### config.mk
export PLATFORM = asap7
export DESIGN_NAME = spi_shift_engine
export DESIGN_NICKNAME = d
export VERILOG_FILES = /design/src/rtl/spi_shift_engine.sv
export SDC_FILE = /design/constraint.sdc
export NUM_CORES = 1
export LEC_CHECK = 0
export ABC_AREA = 1
export BUFFER_PORTS_ARGS = -buffer_cell BUFx2_ASAP7_75t_R
export CORE_MARGIN = 1
export CORE_UTILIZATION = 30
export CORNER = BC
export CTS_CLUSTER_SIZE = 12
export DETAILED_ROUTE_END_ITERATION = 10
export PLACE_DENSITY = 0.6
export RECOVER_POWER = 25
export SLEW_MARGIN = 40
export SYNTH_ARGS = -nofsm -noshare
export SYNTH_HDL_FRONTEND = slang
export SYNTH_SLANG_ARGS = --single-unit
### constraint.sdc
# times in ps, capacitances in fF
create_clock -name i_clk -period 210 [get_ports i_clk]
set_input_delay 42 -clock i_clk [delete_from_list [all_inputs] [get_ports i_clk]]
set_output_delay 42 -clock i_clk [all_outputs]
set_load 10 [all_outputs]
### src/rtl/spi_shift_engine.sv
// Frame-controlled full-duplex shift engine for the SPI datapath.
// One shift strobe per SCK bit; the first transmit bit is presented as soon as the load is accepted.
module spi_shift_engine #(
    parameter  int WIDTH = 8,
    localparam int CW    = $clog2(WIDTH + 1)
) (
    input  logic             i_clk,
    input  logic             i_rst,
    input  logic             i_load,
    input  logic [WIDTH-1:0] i_par_data,
    input  logic [CW-1:0]    i_frame_len,
    input  logic             i_lsb_first,
    input  logic             i_shift_en,
    input  logic             i_ser_data,
    input  logic             i_clear,
    output logic             o_ser_data,
    output logic [WIDTH-1:0] o_par_data,
    output logic             o_busy,
    output logic             o_done
);

    typedef enum logic {S_IDLE = 1'b0, S_SHIFT = 1'b1} state_t;

    state_t           state_q, state_d;
    logic [WIDTH-1:0] shreg_q, shreg_d;
    logic [CW-1:0]    cnt_q,   cnt_d;
    logic [CW-1:0]    len_q,   len_d;
    logic             lsb_q,   lsb_d;
    logic             done_q,  done_d;

    logic [CW-1:0]    eff_len;
    logic [CW-1:0]    len_m1;
    logic [WIDTH-1:0] mask_load;
    logic [WIDTH-1:0] mask_cur;
    logic [WIDTH-1:0] shl_next;
    logic [WIDTH-1:0] shr_next;
    logic [WIDTH-1:0] msb_sel;
    logic             accept_load;
    logic             do_strobe;

    assign eff_len     = ((i_frame_len == '0) || (i_frame_len > CW'(WIDTH))) ? CW'(WIDTH) : i_frame_len;
    assign len_m1      = len_q - CW'(1);
    assign accept_load = (state_q == S_IDLE) && i_load;
    // Abort outranks the strobe, so a strobe arriving with i_clear never touches the register.
    assign do_strobe   = (state_q == S_SHIFT) && !i_clear && i_shift_en;

    // Per-bit frame masks, shift candidates and the MSB-first transmit tap at bit len-1.
    for (genvar gi = 0; gi < WIDTH; gi++) begin : g_bit
        localparam logic [CW-1:0] IDX = CW'(gi);

        assign mask_load[gi] = (IDX < eff_len);
        assign mask_cur[gi]  = (IDX < len_q);
        assign msb_sel[gi]   = shreg_q[gi] & (len_m1 == IDX);

        if (gi == 0) begin : g_lo
            assign shl_next[gi] = i_ser_data;
        end else begin : g_mid
            assign shl_next[gi] = shreg_q[gi-1] & mask_cur[gi];
        end

        if (gi == WIDTH - 1) begin : g_top
            assign shr_next[gi] = (len_m1 == IDX) ? i_ser_data : 1'b0;
        end else begin : g_low
            assign shr_next[gi] = (len_m1 == IDX) ? i_ser_data : shreg_q[gi+1];
        end
    end

    always_ff @(posedge i_clk or negedge i_rst) begin
        if (!i_rst) begin
            state_q <= S_IDLE;
        end else begin
            state_q <= state_d;
        end
    end

    always_comb begin
        state_d = state_q;
        case (state_q)
            S_IDLE:  if (i_load) state_d = S_SHIFT;
            S_SHIFT: begin
                if (i_clear)                               state_d = S_IDLE;
                else if (i_shift_en && cnt_q == CW'(1))    state_d = S_IDLE;
            end
            default: state_d = S_IDLE;
        endcase
    end

    always_comb begin
        o_busy     = (state_q == S_SHIFT);
        o_ser_data = 1'b0;
        if (state_q == S_SHIFT) begin
            o_ser_data = lsb_q ? shreg_q[0] : (|msb_sel);
        end
    end

    always_comb begin
        shreg_d = shreg_q;
        cnt_d   = cnt_q;
        len_d   = len_q;
        lsb_d   = lsb_q;
        done_d  = 1'b0;
        if (accept_load) begin
            shreg_d = i_par_data & mask_load;
            cnt_d   = eff_len;
            len_d   = eff_len;
            lsb_d   = i_lsb_first;
        end else if (do_strobe) begin
            shreg_d = lsb_q ? shr_next : shl_next;
            cnt_d   = cnt_q - CW'(1);
            done_d  = (cnt_q == CW'(1));
        end
    end

    always_ff @(posedge i_clk or negedge i_rst) begin
        if (!i_rst) begin
            shreg_q <= '0;
            cnt_q   <= '0;
            len_q   <= '0;
            lsb_q   <= 1'b0;
            done_q  <= 1'b0;
        end else begin
            shreg_q <= shreg_d;
            cnt_q   <= cnt_d;
            len_q   <= len_d;
            lsb_q   <= lsb_d;
            done_q  <= done_d;
        end
    end

    assign o_par_data = shreg_q;
    assign o_done     = done_q;

endmodule

==> run_results.csv, run 1 <==
group,metric,value,unit
final_layout,design_area,29.9,sq um
final_layout,final_common_cell,"BUFx2",
final_layout,area_growth,29.4,%
sta,hold_viol_final,0,
place,post-place-ws,3.68,ps
status,violations,"setup timing",
clocking,postCtsHoldBufs,0,
critical_path,path_max_fanout,5,
critical_path,crit_type,"flip-flop to primary output",
drt,wirelength,533,um
clocking,cts_num_sinks,19,
critical_path,crit_required,168,ps
synth,synth_cell_types,30,
drt,post_drt_wl_per_cell,1.69,um
die,die_area,116,sq um
clocking,cts_tree,"built",
critical_path,cp-startpoint,"len_q[1]$_DFFE_PN0P_",
critical_path,rrSetupSlack,19,ps
final_layout,fin_nets,272,
run,maxCapViolCount,0,
power_and_ir_drop,power_density,30200,mW/mm^2
critical_path,end_kind,"primary output",
sta,layout_setup_ws,-22.0,ps
grt,grt_use_total,6.11,%
grt,grt_pass1_wl,870,um
power_and_ir_drop,ir_drop,6.56,mV
synth,avgSynthCellArea,0.123,sq um
synth,yosys_warnings,1,
clocking,root_buffer,"BUFx2",
sta,timing.final.crit_period,232,ps
die,die_h,10.8,um
sta,clock_skew,3.41,ps
clocking,clock_path_buffers,2,
die,initial_utilization,30.7,%
drt,drtIter0Drc,46,
sta,slew_headroom,78.7,%
grt,grt_max_degree,20,
grt,grt_overflow_total,0,
place,place_hpwl,422,um
drt,num_vias,1863,
drt,drc,0,
critical_path,crit_path_start_kind,"flip-flop",
grt,first_global_vias,1824,
sta,timing.fmax,4310,MHz
die,num_rows,32,
die,io_pins,30,
sta,slew_violations,0,
place,placed_area,28.4,sq um
sta,grt_setup_unrepaired,"true",
clocking,cts.clk_slew.worst_paths,25,ps
power_and_ir_drop,power_leakage,14.9,nW
critical_path,arrival,190,ps
synth,syn_area,23.1,sq um
sta,timing.setup.tns,-22.0,ps
synth,syn_inst,188,
sta,fin_crit_sh,110,%
sta,setup_violations,1,
final_layout,mostFrequentLayoutCells,"BUFx2 (31), INVx1 (23), AO21x1 (23)",
drt,first_pass_iters,4,
synth,synth-seq-cells,19,
clocking,htreeDepth,1,
place,gp_congestion,0.566,
die,coreArea,75.1,sq um
clocking,cts_buffers,3,
sta,worstMarginPinSlew,68.0,ps
power_and_ir_drop,p_total,0.902,mW
hold_path,hp-class,"input pin to async pin",
synth,ys_seq_area_share,31.2,%
drt,drtAntennaViolNets,0,
die,die_w,10.8,um
critical_path,r2r_start,"o_busy$_DFF_PN0_",
final_layout,drive_gt1_share,32.5,%
clocking,clock_latency,35,ps
final_layout,n_antenna_cell,0,
drt,vias_per_cell,5.90,
place,io_buffers,29,
status,outcome,"finished with violations",
[critical path, stage by stage, from the launching register on]
cell         delay, ps
DFFASRHQNx1         49
INVx2               18
NAND2x2             17
NOR3x1              15
NOR2x1              10
NAND2x1              8
OAI21x1             10
AOI21x1              9
BUFx6f              17
[state kept, by name (all words and copies together), names as in the netlist]
signal	count
o_busy	1
cnt_q	4
lsb_q	1
o_par_data	8
o_done	1
len_q	4
[cells by family (layout without fill, tap and decap cells)]
| logic type | after synthesis | count (layout) | share of synthesized area (%) |
|---|---|---|---|
| AOI/OAI and AO/OA | 65 | 65 | 29.7 |
| xor gates and xnor gates | 1 | 1 | 0.695 |
| buffers and inverters | 32 | 78 | 7.52 |
| DFF | 19 | 19 | 31.2 |
| other | 1 | 19 | 0.190 |
| and+or+nand+nor | 70 | 70 | 30.7 |
[final timing paths]
path,endpoint,cells past startpoint
worst min register to register,o_par_data[0]$_DFFE_PN0P_,1
worst min-delay path,o_par_data[6]$_DFFE_PN0P_,1
worst max register to register,o_par_data[4]$_DFFE_PN0P_,7
worst max-delay path,o_ser_data,8
min in group i_clk,o_done$_DFF_PN0_,2
max in group asynchronous,o_par_data[4]$_DFFE_PN0P_,1
[metrics by stage]
step / hold WS, ps / cells / utilization (%)
2_1_floorplan: 25.1 / 206 / -
3_3_place_gp: 41.5 / 305 / 37.8
3_5_place_dp: 42.2 / 305 / 37.8
4_1_cts: 12.3 / 316 / 39.8
5_1_grt: 11.3 / 316 / 39.8
6_report: 11.8 / 316 / 39.8
[synthesized netlist by cell type (all sizes together)]
library cell	instances	area (sq um)
AND3	10	0.875
OR3	1	0.0875
NAND3	4	0.642
AND4	1	0.102
DFFASRHQN	19	7.20
TIEHI	1	0.0437
OA211	1	0.117
AO32	1	0.117
AO221	1	0.146
AOI21	12	1.40
NOR2	21	1.95
AO21	23	2.01
OA21	10	1.02
AND2	5	0.496
INV	28	1.36
BUF	4	0.379
OR4	1	0.102
NAND2	23	2.19
NOR3	4	0.642
AOI211	1	0.175
OAI21	16	1.87
XNOR2	1	0.160
[routing by layer]
layer / up-vias / global-route usage (%) / wire length (um)
M2: 1024 / 13.6 / 211
M6: 0 / 0 / 0
M1: 733 / - / -
M4: 19 / 1.69 / 39
M5: 0 / 1.90 / 19
M3: 87 / 12.4 / 262
M7: - / 0 / 0
[area by class of cell]
| cell class | count | area (sq um) |
|---|---|---|
| Fill cell | 401 | 45.3 |
| Multi-Input combinational cell | 136 | 14.4 |
| Sequential cell | 19 | 7.20 |
| Timing Repair Buffer | 46 | 3.67 |
| Tap cell | 64 | 1.87 |
| Inverter | 28 | 1.39 |
| Tie cell | 19 | 0.831 |
| Clock buffer | 4 | 0.452 |
[report_power, final]
group          switching, mW  internal (mW)  leakage, nW
clock network         0.0464         0.0516        0.359
registers             0.0506          0.184         2.16
logic                  0.355          0.215         12.4
[timing repair]
action,CTS,global route
setup buffers,7,0
pin swaps,7,2
gates cloned,0,0
endpoints found under the hold margin,0,0
setup endpoints to repair,1,1
gates resized for setup,10,0
Power figures use the tool's default switching activity.
==> inputs of run 2 (changes only) <==
--- a/config.mk
+++ b/config.mk
@@ -5,7 +5,6 @@
 export SDC_FILE = /design/constraint.sdc
 export NUM_CORES = 1
 export LEC_CHECK = 0
-export ABC_AREA = 1
 export BUFFER_PORTS_ARGS = -buffer_cell BUFx2_ASAP7_75t_R
 export CORE_MARGIN = 1
 export CORE_UTILIZATION = 30
==> run 2 against run 1 <==
  * The flow still finishes with violations (setup timing)
  * Worst setup slack got worse by 20 ps
  * Highest routed layer unchanged
  * Sequential share of layout area grew 2.2 points
  * Combinational power shrank 19%
  * Critical path type unchanged
  * Count of clock-buffer cells in the layout unchanged
  * Power decreased by 14%
  * Sequential power fell by 11%
  * Final area is 8.2% lower
  * Largest power group unchanged
==> run_results.csv, run 2 <==
group,metric,value,unit
synth,synth_area_leaders,"DFFASRHQNx1 (34%), AO21x1 (7.1%), OA211x2 (5.6%), OR3x1 (5.0%), AND3x1 (3.8%)",
synth,synth_comb_area_leader,"compound AO/OA/AOI/OAI gates",
synth,synth_xor_area_share,1.53,%
clocking,cts_tree,"built",
power_and_ir_drop,p_switching,0.343,mW
power_and_ir_drop,power_density,28100,mW/mm^2
synth,synth_area_leader_cell,"DFFASRHQNx1",
drt,dr_wl_m4,45,um
final_layout,instances_no_fill,288,
clocking,root_buffer,"BUFx2",
critical_path,r2r_start,"len_q[0]$_DFFE_PN0P_",
synth,ys_seq_area_share,34.4,%
die,die_h,10.4,um
critical_path,crit_type,"flip-flop to primary output",
final_layout,final_common_cell,"BUFx2",
die,die_w,10.4,um
clocking,cts_setup_buffers,0,
drt,first_pass_iters,4,
power_and_ir_drop,internal-power,0.428,mW
synth,synthDominantCellAreaShare,34.4,%
grt,grt_max_degree,20,
synth,synth-seq-cells,19,
synth,yosys_warnings,1,
sta,clock_skew,3.20,ps
critical_path,arrival,210,ps
critical_path,cp-startpoint,"len_q[2]$_DFFE_PN0P_",
die,num_rows,30,
critical_path,path_max_fanout,5,
power_and_ir_drop,p_seq_share,27.2,%
place,place_hpwl,402,um
final_layout,drive_gt1_share,39.5,%
final_layout,fin_nets,248,
synth,syn_area,21.0,sq um
critical_path,end_kind,"primary output",
drt,vias_per_cell,6.40,
synth,avgSynthCellArea,0.128,sq um
sta,slew_violations,0,
status,outcome,"finished with violations",
place,io_buffers,29,
place,dp.cells,284,
clocking,cts.clk_slew.worst_paths,28,ps
sta,grt_setup_unrepaired,"true",
clocking,postCtsHoldBufs,0,
synth,yosysMostFrequentCell,"DFFASRHQNx1",
synth,synthAdderAreaFrac,0,%
critical_path,crit_required,168,ps
die,io_pins,30,
final_layout,largest_reg_flops,8,
sta,timing.final.crit_period,252,ps
synth,synth_compound_area_share,29.9,%
synth,syn_inst,164,
synth,ys_top_cells_by_count,"DFFASRHQNx1 (19), INVx1 (18), AO21x1 (17), OR3x1 (12), OA211x2 (10)",
power_and_ir_drop,switching_share,44.5,%
final_layout,n_antenna_cell,0,
final_layout,area_growth,30.8,%
synth,synth_flop_cell,"DFFASRHQNx1",
sta,timing.fmax,3970,MHz
sta,fin_hold_ws,10.0,ps
status,violations,"setup timing",
power_and_ir_drop,ir_drop,5.42,mV
die,coreArea,67.4,sq um
clocking,htreeDepth,1,
drt,num_vias,1842,
run,maxCapViolCount,0,
grt,grt_pass1_wl,822,um
power_and_ir_drop,power_leakage,13.8,nW
grt,grt_overflow_total,0,
power_and_ir_drop,pwr-share-comb,60.0,%
sta,slew_headroom,78.9,%
die,initial_utilization,31.1,%
clocking,cts_buffers,3,
clocking,cts_num_sinks,19,
hold_path,hp-class,"input pin to async pin",
power_and_ir_drop,pwr-share-clk,12.7,%
grt,first_global_vias,1718,
clocking,clock_path_buffers,2,
grt,grt_use_total,5.85,%
drt,drc,0,
die,die_area,107,sq um
clocking,clock_latency,35,ps
synth,synth_simple_gate_area_share,26.2,%
sta,setup_violations,1,
place,gp_congestion,0.550,
final_layout,final_util,40.7,%
drt,drtAntennaViolNets,0,
sta,layout_setup_ws,-42.1,ps
synth,synth_cell_types,30,
drt,route.m3.wl,239,um
drt,wirelength,512,um
critical_path,crit_path_start_kind,"flip-flop",
synth,synthArstFlopShare,100,%
sta,worstMarginPinSlew,67.5,ps
sta,hold_viol_final,0,
drt,drtIter0Drc,36,
sta,fin_crit_sh,120,%
final_layout,mostFrequentLayoutCells,"BUFx2 (31), BUFx3 (21), DFFASRHQNx1 (19), TIEHIx1 (19), AO21x1 (17)",
drt,post_drt_wl_per_cell,1.78,um
drt,wl_m2,204,um
[run 2: final timing paths]
| path | endpoint | depth (start not counted) | slack [ps] |
|---|---|---|---|
| max in group asynchronous | o_par_data[6]$_DFFE_PN0P_ | 1 | 182 |
| min | o_par_data[0]$_DFFE_PN0P_ | 1 | 10 |
| min in group i_clk | o_par_data[3]$_DFFE_PN0P_ | 2 | 19 |
| min reg2reg | o_par_data[4]$_DFFE_PN0P_ | 1 | 46 |
| max reg2reg | o_par_data[6]$_DFFE_PN0P_ | 7 | 21 |
| max | o_ser_data | 7 | -42 |
[run 2: what timing repair did]
item,4_1_cts,5_1_grt
pin swaps,1,0
endpoints found under the setup margin,1,1
resized for setup,3,0
[run 2: cell type report]
type / count / area, sq um
Clock buffer: 4 / 0.452
Sequential cell: 19 / 7.20
Timing Repair Buffer: 51 / 4.17
Tap cell: 60 / 1.75
Fill cell: 357 / 39.9
Tie cell: 19 / 0.831
Inverter: 20 / 0.948
Multi-Input combinational cell: 115 / 12.1
[run 2: power by group through the flow]
stage                     combinational, mW  sequential [mW]  clock, mW
after floorplan                       0.339            0.216          0
after global placement                0.460            0.214          0
after detailed placement              0.460            0.214          0
after CTS                             0.464            0.210     0.0993
after global routing                  0.480            0.213      0.103
final                                 0.463            0.210     0.0983
[run 2: critical path, cell delays in order, from the launching register on]
cell and delay [ps]:
DFFASRHQNx1 51, BUFx3 20, NAND2x1 6, OA211x2 25, OA211x2 22, OA21x2 17
OA21x2 17, BUFx6f 16
[run 2: through the flow]
step / setup TNS, ps / power, mW / area, sq um / worst slack, ps
after floorplan: -5.09 / 0.555 / 21.8 / -5.09
after global placement: -3.90 / 0.674 / 26.9 / -3.90
after detailed placement: -6.32 / 0.674 / 26.9 / -6.32
after CTS: -41.5 / 0.774 / 27.4 / -41.5
after global routing: -47.7 / 0.796 / 27.4 / -47.7
final: -42.1 / 0.772 / 27.4 / -42.1
[run 2: cell families (layout without fill, tap and decap cells)]
family          Yosys count  in the layout
xor+xnor                  2              2
compound gates           55             55
buf+inv                  29             75
simple gates             58             58
flops                    19             19
other cells               1             19
[run 2: per-layer routing]
| layer | track usage [%] | share of wire, % | vias to the layer above |
|---|---|---|---|
| M1 | - | - | 712 |
| M2 | 13.8 | 40 | 983 |
| M3 | 11.1 | 47 | 127 |
| M4 | 1.60 | 8.8 | 20 |
| M5 | 2.01 | 4.3 | 0 |
| M6 | 0 | 0 | 0 |
| M7 | 0 | 0 | - |
